<file path="src/rtl/instr_fetch_unit.sv">
// Instruction fetch stage: holds the PC, fetches one word at a time over a
// req/rvalid handshake and presents it to decode until execute retires it.
module instr_fetch_unit #(
    parameter int              XLEN      = 32,
    parameter logic [XLEN-1:0] RESET_PC  = '0,
    parameter logic [31:0]     NOP_INSTR = 32'h0000_0013
) (
    input  logic            clk,
    input  logic            rst_n,
    output logic            imem_req,
    output logic [XLEN-1:0] imem_addr,
    input  logic            imem_rvalid,
    input  logic [31:0]     imem_rdata,
    output logic            instr_valid,
    input  logic            instr_ready,
    output logic [31:0]     instr,
    output logic [6:0]      OPcode,
    output logic [XLEN-1:0] pc,
    output logic [XLEN-1:0] pc_plus4,
    input  logic            branch,
    input  logic            jump,
    input  logic            jalr,
    input  logic            branch_taken,
    input  logic [XLEN-1:0] branch_target,
    input  logic [XLEN-1:0] jalr_target,
    output logic            misalign_err,
    output logic [31:0]     instret
);

    localparam logic [2:0] S_IDLE  = 3'd0;
    localparam logic [2:0] S_FETCH = 3'd1;
    localparam logic [2:0] S_WAIT  = 3'd2;
    localparam logic [2:0] S_ISSUE = 3'd3;
    localparam logic [2:0] S_HALT  = 3'd4;

    localparam logic [XLEN-1:0] LSB_CLEAR = {{(XLEN-1){1'b1}}, 1'b0};

    logic [2:0]      state;
    logic [XLEN-1:0] next_pc;
    logic            next_misaligned;

    // jalr has highest priority and always drops bit 0 of its target.
    function automatic logic [XLEN-1:0] select_next_pc(
        input logic            sel_jalr,
        input logic            sel_jump,
        input logic            sel_branch,
        input logic            taken,
        input logic [XLEN-1:0] cur_pc,
        input logic [XLEN-1:0] br_tgt,
        input logic [XLEN-1:0] jr_tgt
    );
        logic [XLEN-1:0] npc;
        if (sel_jalr)
            npc = jr_tgt & LSB_CLEAR;
        else if (sel_jump)
            npc = br_tgt;
        else if (sel_branch && taken)
            npc = br_tgt;
        else
            npc = cur_pc + XLEN'(4);
        return npc;
    endfunction

    assign next_pc = select_next_pc(jalr, jump, branch, branch_taken,
                                    pc, branch_target, jalr_target);
    assign next_misaligned = |next_pc[1:0];

    always_ff @(posedge clk) begin
        if (!rst_n) begin
            state        <= S_IDLE;
            pc           <= RESET_PC;
            instr        <= NOP_INSTR;
            misalign_err <= 1'b0;
            instret      <= 32'd0;
        end else begin
            case (state)
                S_IDLE:  state <= S_FETCH;
                S_FETCH: state <= S_WAIT;
                S_WAIT: begin
                    // Responses are only honoured here, so strays are dropped.
                    if (imem_rvalid) begin
                        instr <= imem_rdata;
                        state <= S_ISSUE;
                    end
                end
                S_ISSUE: begin
                    if (instr_ready) begin
                        instret <= instret + 32'd1;
                        instr   <= NOP_INSTR;
                        if (next_misaligned) begin
                            misalign_err <= 1'b1;
                            state        <= S_HALT;
                        end else begin
                            pc    <= next_pc;
                            state <= S_FETCH;
                        end
                    end
                end
                S_HALT:  state <= S_HALT;
                default: state <= S_IDLE;
            endcase
        end
    end

    assign imem_req    = (state == S_FETCH);
    assign imem_addr   = pc;
    assign instr_valid = (state == S_ISSUE);
    assign OPcode      = instr[6:0];
    assign pc_plus4    = pc + XLEN'(4);

endmodule

</file>
<file path="config.mk">
export PLATFORM = ihp-sg13g2
export DESIGN_NAME = instr_fetch_unit
export DESIGN_NICKNAME = d
export VERILOG_FILES = /design/src/rtl/instr_fetch_unit.sv
export SDC_FILE = /design/constraint.sdc
export NUM_CORES = 1
export LEC_CHECK = 0
export BUFFER_PORTS_ARGS = -buffer_cell sg13g2_buf_2
export CAP_MARGIN = 0
export CORE_MARGIN = 20
export CORE_UTILIZATION = 54
export DETAILED_ROUTE_END_ITERATION = 7
export HOLD_SLACK_MARGIN = 0.03
export PLACE_DENSITY = 0.95
export SLEW_MARGIN = 20
export SYNTH_ARGS = -nofsm -noshare
export SYNTH_HDL_FRONTEND = slang
export SYNTH_SLANG_ARGS = --single-unit
</file>
<file path="constraint.sdc">
create_clock -name clk -period 2.55 [get_ports clk]
set_clock_uncertainty 0.2 [all_clocks]
set_input_delay 0.51 -clock clk [delete_from_list [all_inputs] [get_ports clk]]
set_output_delay 0.51 -clock clk [all_outputs]
set_load 0.01 [all_outputs]
</file>
==> flow_summary.yaml, run 1 <==
yosys:
  synth_mux_area_share_pct: 1.17
  synthFlopType: "dfrbpq_1"
  synth_xor_area_share_pct: 8.00
  synthSimpleGateAreaFrac_pct: 22.8
  synth_area_um2: 10900
  yosysUniqueCellTypes: 34
  syn_inst: 724
  ys_seq_area_share_pct: 45.0
  synth_compound_area_share_pct: 13.9
  yosysWarnings: 1
  synth_comb_area_leader: "simple AND/OR/NAND/NOR gates"
  syn_avg_cell_area_um2: 15.0
  ys_ff_latch: 100
clock_network:
  clock_sinks: 100
  h-tree-depth: 4
  path_clk_slew_ps: 30
  cts_buffers: 17
  cts-root-buf: "buf_8"
  clockBufferDepth: 2
  cts_tree: "built"
  clock_latency_ps: 300
  cts_hold_buf: 0
power:
  power_density_nw_per_um2: 270
  ir_drop_v: 0.00848
  p_leak_nw: 401
worst_setup_path:
  critPathLaunch: "imem_addr[8]$_SDFFE_PN0P_"
  r2r_end: "instret[26]$_SDFFE_PN0P_"
  r2r_slack_ps: 730
  criticalPathCategory: "reg -> out"
  start_kind: "flop"
  path_max_fanout: 8
  end_kind: "primary output"
  crit_required_ps: 1840
  worstRegToRegCells: 7
  crit_end: "pc_plus4[21]"
  r2r-start: "state[0]$_SDFFE_PN0P_"
  crit_arrival_ps: 1660
place:
  dp_cells: 1058
  port_buffers: 272
  gp_congestion: 0.612
  hpwlAfterDp_um: 24500
timing:
  fmax_mhz: 422
  period_share_pct: 92.9
  rsz0062_at_grt: "false"
  setup_violations: 0
  fin_setup_tns_ps: 0
  slew_headroom_pct: 83.0
  finalMaxSlewViolations: 0
  hold_violations: 0
  drv_fanout: 1
  worst_slew_pin_slew_ps: 426
  period_minus_slack_ps: 2370
floorplan:
  core_um2: 19300
  die-height_um: 182
  std_cell_rows: 36
  die_x_um: 182
  start_util_pct: 56.5
  die_area_um2: 33100
  io_pins: 274
  tap_cells: 0
job:
  max_cap_violations: 0
drt:
  drc_errors: 0
  wirelength_um: 30200
  firstDrtPassIters: 4
  routedWlPerCell_um: 27.8
  drtAntennaViolNets: 0
  via_count: 6273
  via_per_inst: 5.76
  drt-initial-drc-count: 483
hold_path:
  hp-class: "reg -> reg"
global_routing:
  grt_pass1_wl_um: 44500
  grt_overflow: 0
  grt_max_degree: 17
  grt_usage_pct: 11.8
  antenna_found_initial: 0
  grt_pass1_vias: 6015
cells_and_area:
  antenna_cells: 0
  nNetsFinal: 1183
  layoutNonFillerInstCount: 1089
  syn2layout_area_growth_pct: 33.5
  drive_gt1_share_pct: 28.2
status:
  violations: "fanout limit"
  status: "finished with violations"
## cells in the final DEF, fill, tap and decap left out, types with 2 or more instances in the layout
cell type / n
a21o_1: 8
a21oi_1: 41
a221oi_1: 15
a22oi_1: 34
and2_1: 14
and3_1: 8
and4_1: 3
buf_1: 60
buf_16: 16
buf_2: 277
dfrbpq_1: 99
inv_1: 38
mux2_1: 7
nand2_1: 43
nand2_2: 3
nand2b_1: 6
nand3_1: 36
nand3b_1: 3
nand4_1: 15
nor2_1: 99
nor2b_1: 14
nor3_1: 19
nor3_2: 3
nor4_1: 4
nor4_2: 5
o21ai_1: 50
or2_1: 4
or3_1: 2
tiehi: 100
xnor2_1: 32
xor2_1: 28
## critical path: stages, from the launching register on
cell and delay, ps:
dfrbpq_1 270, nand4_1 270, nor4_2 200, buf_2 140, and2_1 150, nand2_1 120, xnor2_1 110, buf_2 100
## Yosys cell counts (4+ instances only)
| cell type | instances | share of area [%] |
|---|---|---|
| o21ai_1 | 50 | 4.2 |
| nor2b_1 | 14 | 1.2 |
| nand2_1 | 43 | 2.9 |
| dfrbpq_1 | 100 | 45 |
| nand4_1 | 15 | 1.5 |
| or2_1 | 4 | 0.33 |
| nor4_2 | 5 | 1.0 |
| and2_1 | 14 | 1.2 |
| buf_1 | 84 | 5.6 |
| xor2_1 | 28 | 3.7 |
| a21o_1 | 8 | 0.93 |
| inv_1 | 26 | 1.3 |
| nor2_1 | 99 | 6.6 |
| nor3_1 | 20 | 1.7 |
| and3_1 | 8 | 0.93 |
| a21oi_1 | 41 | 3.4 |
| buf_2 | 11 | 0.92 |
| a221oi_1 | 15 | 2.0 |
| xnor2_1 | 32 | 4.3 |
| nand2b_1 | 6 | 0.50 |
| mux2_1 | 7 | 1.2 |
| nand3_1 | 36 | 3.0 |
| a22oi_1 | 34 | 3.4 |
| nor4_1 | 4 | 0.40 |
## cell type report
type / count / area [µm²]
multi-input cells: 497 / 5010
clock inverters: 12 / 65.3
clock buffers: 17 / 749
repair buffers: 337 / 2950
tie cells: 100 / 726
inverters: 26 / 142
fillers: 821 / 4730
flip-flops and latches: 100 / 4900
## metal layers
layer | wire (µm) | global-route usage, % | share of wire [%]
Metal2 | 16100 | 32.0 | 53
Metal3 | 12400 | 16.9 | 41
Metal4 | 1680 | 0.0946 | 5.5
Metal5 | 80 | 0 | 0.26
## metrics by stage
stage / utilization, % / power [W] / setup WS, ps / cell area [µm²] / hold slack, ps
5_1_grt: 75.5 / 0.00403 / 32.0 / 14500 / 128
3_5_place_dp: 71.1 / 0.00249 / 394 / 13700 / 93.0
4_1_cts: 75.3 / 0.00394 / 64.7 / 14500 / 107
6_report: 75.5 / 0.00393 / 180 / 14500 / 119
2_1_floorplan: - / 0.00236 / 639 / 11600 / 95.1
3_3_place_gp: 71.1 / 0.00248 / 420 / 13700 / 85.0
## state kept, by name, summed over array words and instances, names as in the netlist
signal / count
misalign_err: 1
state: 3
instr: 32
imem_addr: 32
instret: 32
## what timing repair did
action | 4_1_cts | 5_1_grt
endpoints found under the hold margin | 0 | 0
endpoints found under the setup margin | 0 | 5
setup buffers | 0 | 2
resized for setup | 0 | 3
## cell families after synthesis
kind of cell	after synthesis
AND/OR/NAND/NOR	282
flip-flops	100
AO/OA/AOI/OAI	148
buffers and inverters	126
other	1
XOR/XNOR	60
multiplexers	7
## power by group
| part | internal [W] | switching (W) | total (W) |
|---|---|---|---|
| logic | 0.000125 | 0.000171 | 0.000296 |
| registers | 0.00216 | 0.0000227 | 0.00218 |
| clock network | 0.000953 | 0.000497 | 0.00145 |
## how the worst min path moves through the flow
stage,startpoint,endpoint,slack (ps),cells past startpoint
CTS,misalign_err$_SDFFE_PN0P_,misalign_err$_SDFFE_PN0P_,110,2
detailed placement,misalign_err$_SDFFE_PN0P_,misalign_err$_SDFFE_PN0P_,90,2
finish,misalign_err$_SDFFE_PN0P_,misalign_err$_SDFFE_PN0P_,120,2
global route,misalign_err$_SDFFE_PN0P_,misalign_err$_SDFFE_PN0P_,130,2
floorplan,misalign_err$_SDFFE_PN0P_,misalign_err$_SDFFE_PN0P_,100,2
global placement,misalign_err$_SDFFE_PN0P_,misalign_err$_SDFFE_PN0P_,80,2
(Power assumes the default switching activity.)
==> run 2: changes to the inputs <==
- CAP_MARGIN: 0 -> default
- CORE_ASPECT_RATIO: default -> 0.5
==> flow_summary.yaml, run 2 (synthesized netlist as in run 1, its figures left out) <==
worst_setup_path:
  path_max_fanout: 8
  path_buf_inv: 1
  crit_required_ps: 1840
  path_cells: "nand2_1, nor4_2, and4_1, nand2_1, xnor2_1, buf_2"
  start_kind: "flop"
  cp_slowest_cell: "and4_1"
  end_kind: "primary output"
  crit_arrival_ps: 1720
  crit_path_frequent_cell: "nand2_1"
  path_delay_family: "simple AND/OR/NAND/NOR gates"
  slowest_delay_ps: 330
  criticalPathCategory: "reg -> out"
global_routing:
  antenna_found_initial: 0
  grt_pass1_vias: 5965
  grt_max_degree: 17
  grt_usage_pct: 11.6
  grt_overflow: 0
  grt_pass1_wl_um: 44600
cells_and_area:
  drive_gt1_share_pct: 27.7
  multiInputGateArea_um2: 5010
  mostFrequentLayoutCell: "buf_2"
  final_cell_mix: "274 x buf_2, 100 x dfrbpq_1, 100 x tiehi"
  nFillCells: 826
  syn2layout_area_growth_pct: 33.8
  nNetsFinal: 1188
  seqCellArea_um2: 4900
  stdcell_area_um2: 14600
  antenna_cells: 0
clock_network:
  cts_tree: "built"
  path_clk_slew_ps: 30
  clock_sinks: 100
  cts-root-buf: "buf_8"
  clock_latency_ps: 300
  cts_hold_buf: 0
  cts_buffers: 17
  h-tree-depth: 4
  clockBufferDepth: 2
timing:
  setup_violations: 0
  timing.final.ws_setup_ps: 121
  rsz0062_at_grt: "false"
  worst_slew_pin_slew_ps: 320
  fmax_mhz: 412
  period_minus_slack_ps: 2430
  slew_headroom_pct: 87.2
  hold_violations: 0
  fin_setup_tns_ps: 0
  finalMaxSlewViolations: 0
  drv_fanout: 1
  period_share_pct: 95.3
hold_path:
  hp-class: "reg -> reg"
floorplan:
  std_cell_rows: 25
  core_um2: 19000
  die-height_um: 140
  start_util_pct: 57.4
  die_x_um: 241
  die_area_um2: 33800
  io_pins: 274
  tap_cells: 0
place:
  post_dp_cell_area_um2: 13700
  hpwlAfterDp_um: 25400
  port_buffers: 272
  pre_cts_ws_ps: 362
  gp_congestion: 0.591
drt:
  via_per_inst: 5.88
  firstDrtPassIters: 5
  drc_errors: 0
  drtAntennaViolNets: 0
  wirelength_um: 31100
  routedWlPerCell_um: 28.5
  drt-initial-drc-count: 672
  via_count: 6434
status:
  violations: "fanout limit"
  status: "finished with violations"
power:
  power_density_nw_per_um2: 269
  p_leak_nw: 372
  ir_drop_v: 0.00745
job:
  max_cap_violations: 0
[run 2: path summary, 6_finish.rpt]
check | start | to | slack (ps) | cells past startpoint
max | imem_addr[14]$_SDFFE_PN0P_ | pc_plus4[19] | 120 | 6
min | misalign_err$_SDFFE_PN0P_ | misalign_err$_SDFFE_PN0P_ | 90 | 2
max reg2reg | state[1]$_SDFFE_PN0P_ | imem_addr[8]$_SDFFE_PN0P_ | 720 | 8
min reg2reg | misalign_err$_SDFFE_PN0P_ | misalign_err$_SDFFE_PN0P_ | 90 | 2
[run 2: tightest hold or removal path, delay by kind of cell (launching register included)]
family	cells	cell delay (ps)
flip-flops	1	170
buffers and inverters	1	30
AO/OA/AOI/OAI	1	50
[run 2: stage by stage]
stage	power [W]	util (%)	hold slack (ps)	std cells
final	0.00392	76.8	91.0	1094
after floorplan	0.00236	-	95.1	823
after global routing	0.00402	76.8	108	1094
after global placement	0.00248	72.2	80.4	1059
after CTS	0.00393	76.5	92.3	1088
after detailed placement	0.00249	72.2	84.4	1059
[run 2: cell type report]
type                            instances  area share (%)
Clock buffer                           17            5.14
Clock inverter                         12           0.448
Inverter                               26           0.971
Multi-Input combinational cell        497            34.4
Sequential cell                       100            33.6
Tie cell                              100            4.98
Timing Repair Buffer                  342            20.5
[run 2: timing repair]
action                                  in CTS  in global routing
endpoints found under the setup margin       0                  3
gates resized for setup                      0                  1
setup buffers                                0                  6
[run 2: layer usage]
layer / up-vias / routed length, µm / global-route usage (%)
Metal4: 7 / 2520 / 0.578
Metal5: - / 55 / 0
Metal3: 343 / 11200 / 15.1
Metal2: 2942 / 17300 / 33.0
Metal1: 3142 / - / -
[run 2: report_power, final]
group | switching, W | internal, W
registers | 0.0000235 | 0.00216
logic | 0.000172 | 0.000124
clock network | 0.000491 | 0.000953
total | 0.000686 | 0.00324
==> run 3: changes to the inputs <==
- RECOVER_POWER: default -> 50
==> flow_summary.yaml, run 3 (synthesized netlist as in run 1, its figures left out) <==
floorplan:
  std_cell_rows: 25
  die-height_um: 140
  io_pins: 274
  start_util_pct: 57.4
  die_area_um2: 33800
  tap_cells: 0
  core_um2: 19000
  die_x_um: 241
timing:
  setup_violations: 0
  fin_setup_tns_ps: 0
  drv_fanout: 1
  finalMaxSlewViolations: 0
  hold_violations: 0
  period_minus_slack_ps: 2420
  rsz0062_at_grt: "false"
  slew_headroom_pct: 87.0
  holdWs_ps: 90.7
  timing.final.ws_setup_ps: 127
  period_share_pct: 95.0
  worst_slew_pin_slew_ps: 326
  fmax_mhz: 413
cells_and_area:
  drive_gt1_share_pct: 16.7
  antenna_cells: 0
  syn2layout_area_growth_pct: 31.8
  layoutNonFillerInstCount: 1094
  nNetsFinal: 1188
  nFillCells: 910
  mostFrequentLayoutCell: "buf_1"
  final_cell_mix: "187 x buf_1, 155 x buf_2, 100 x dfrbpq_1, 100 x tiehi, 99 x nor2_1"
power:
  pwr-share-clk_pct: 36.9
  power_frac_comb_pct: 7.4
  p_switching_w: 0.000684
  p_int_w: 0.00323
  p_total_w: 0.00392
  switching_share_pct: 17.5
  ir_drop_v: 0.00751
  power_density_nw_per_um2: 273
  p_seq_share_pct: 55.8
  p_leak_nw: 366
drt:
  routedWlPerCell_um: 28.3
  drtAntennaViolNets: 0
  drt-initial-drc-count: 667
  firstDrtPassIters: 4
  via_count: 6423
  via_per_inst: 5.87
  drc_errors: 0
  wirelength_um: 31000
hold_path:
  hp-class: "reg -> reg"
worst_setup_path:
  criticalPathCategory: "reg -> out"
  crit_arrival_ps: 1710
  path_max_fanout: 8
  end_kind: "primary output"
  crit_required_ps: 1840
  start_kind: "flop"
global_routing:
  grt_overflow: 0
  grt_pass1_wl_um: 44600
  grt_max_degree: 17
  grt_usage_pct: 11.6
  antenna_found_initial: 0
  grt_pass1_vias: 5965
place:
  hpwlAfterDp_um: 25400
  port_buffers: 272
  dp_cells: 1059
  pre_cts_ws_ps: 362
  gp_congestion: 0.591
clock_network:
  cts_tree: "built"
  h-tree-depth: 4
  clock_latency_ps: 300
  path_clk_slew_ps: 30
  clock_sinks: 100
  cts-root-buf: "buf_8"
  cts_buffers: 17
  clockBufferDepth: 2
  cts_hold_buf: 0
status:
  violations: "fanout limit"
  status: "finished with violations"
job:
  max_cap_violations: 0
==> run 3: routing by layer <==
layer   up-vias  global-route usage (%)  wire, µm
Metal5        -                       0        19
Metal4        4                   0.578      2100
Metal3      315                    15.1     11100
Metal2     2964                    33.0     17700
Metal1     3140                       -         -
==> run 3: critical path, stage by stage (launching register included) <==
cell	delay [ps]
dfrbpq_1	270
nand2_1	230
nor4_2	290
and4_1	330
nand2_1	100
xnor2_1	100
buf_2	90
==> run 3: final timing paths <==
path                         startpoint                         to  slack [ps]  cells past startpoint
max          imem_addr[14]$_SDFFE_PN0P_               pc_plus4[19]         130                      6
min           misalign_err$_SDFFE_PN0P_  misalign_err$_SDFFE_PN0P_          90                      2
max reg2reg       state[0]$_SDFFE_PN0P_   instret[28]$_SDFFE_PN0P_         640                      7
min reg2reg   misalign_err$_SDFFE_PN0P_  misalign_err$_SDFFE_PN0P_          90                      2
==> run 3: timing repair <==
action / CTS / global route
setup buffers: 0 / 6
resized for setup: 0 / 1
setup endpoints to repair: 0 / 3
==> run 3: final cells by class <==
class	count	area, µm²	share of cell area (%)
Timing Repair Buffer	342	2760	19.3
Sequential cell	100	4900	34.1
Multi-Input combinational cell	497	5000	34.9
Tie cell	100	726	5.06
Clock buffer	17	749	5.22
Inverter	26	142	0.986
Clock inverter	12	65.3	0.455
==> run 3: per-stage QoR <==
step,cell area [µm²],util (%)
global route,14300,75.7
CTS,14500,76.5
floorplan,11600,-
global placement,13700,72.2
detailed placement,13700,72.2
finish,14300,75.7
==> run 3: power by group through the flow <==
stage / clock [W] / sequential, W / combinational, W
6_report: 0.00144 / 0.00218 / 0.000288
5_1_grt: 0.00151 / 0.00218 / 0.000315
4_1_cts: 0.00146 / 0.00218 / 0.000290
3_5_place_dp: 0 / 0.00220 / 0.000287
3_3_place_gp: 0 / 0.00220 / 0.000277
2_1_floorplan: 0 / 0.00220 / 0.000160
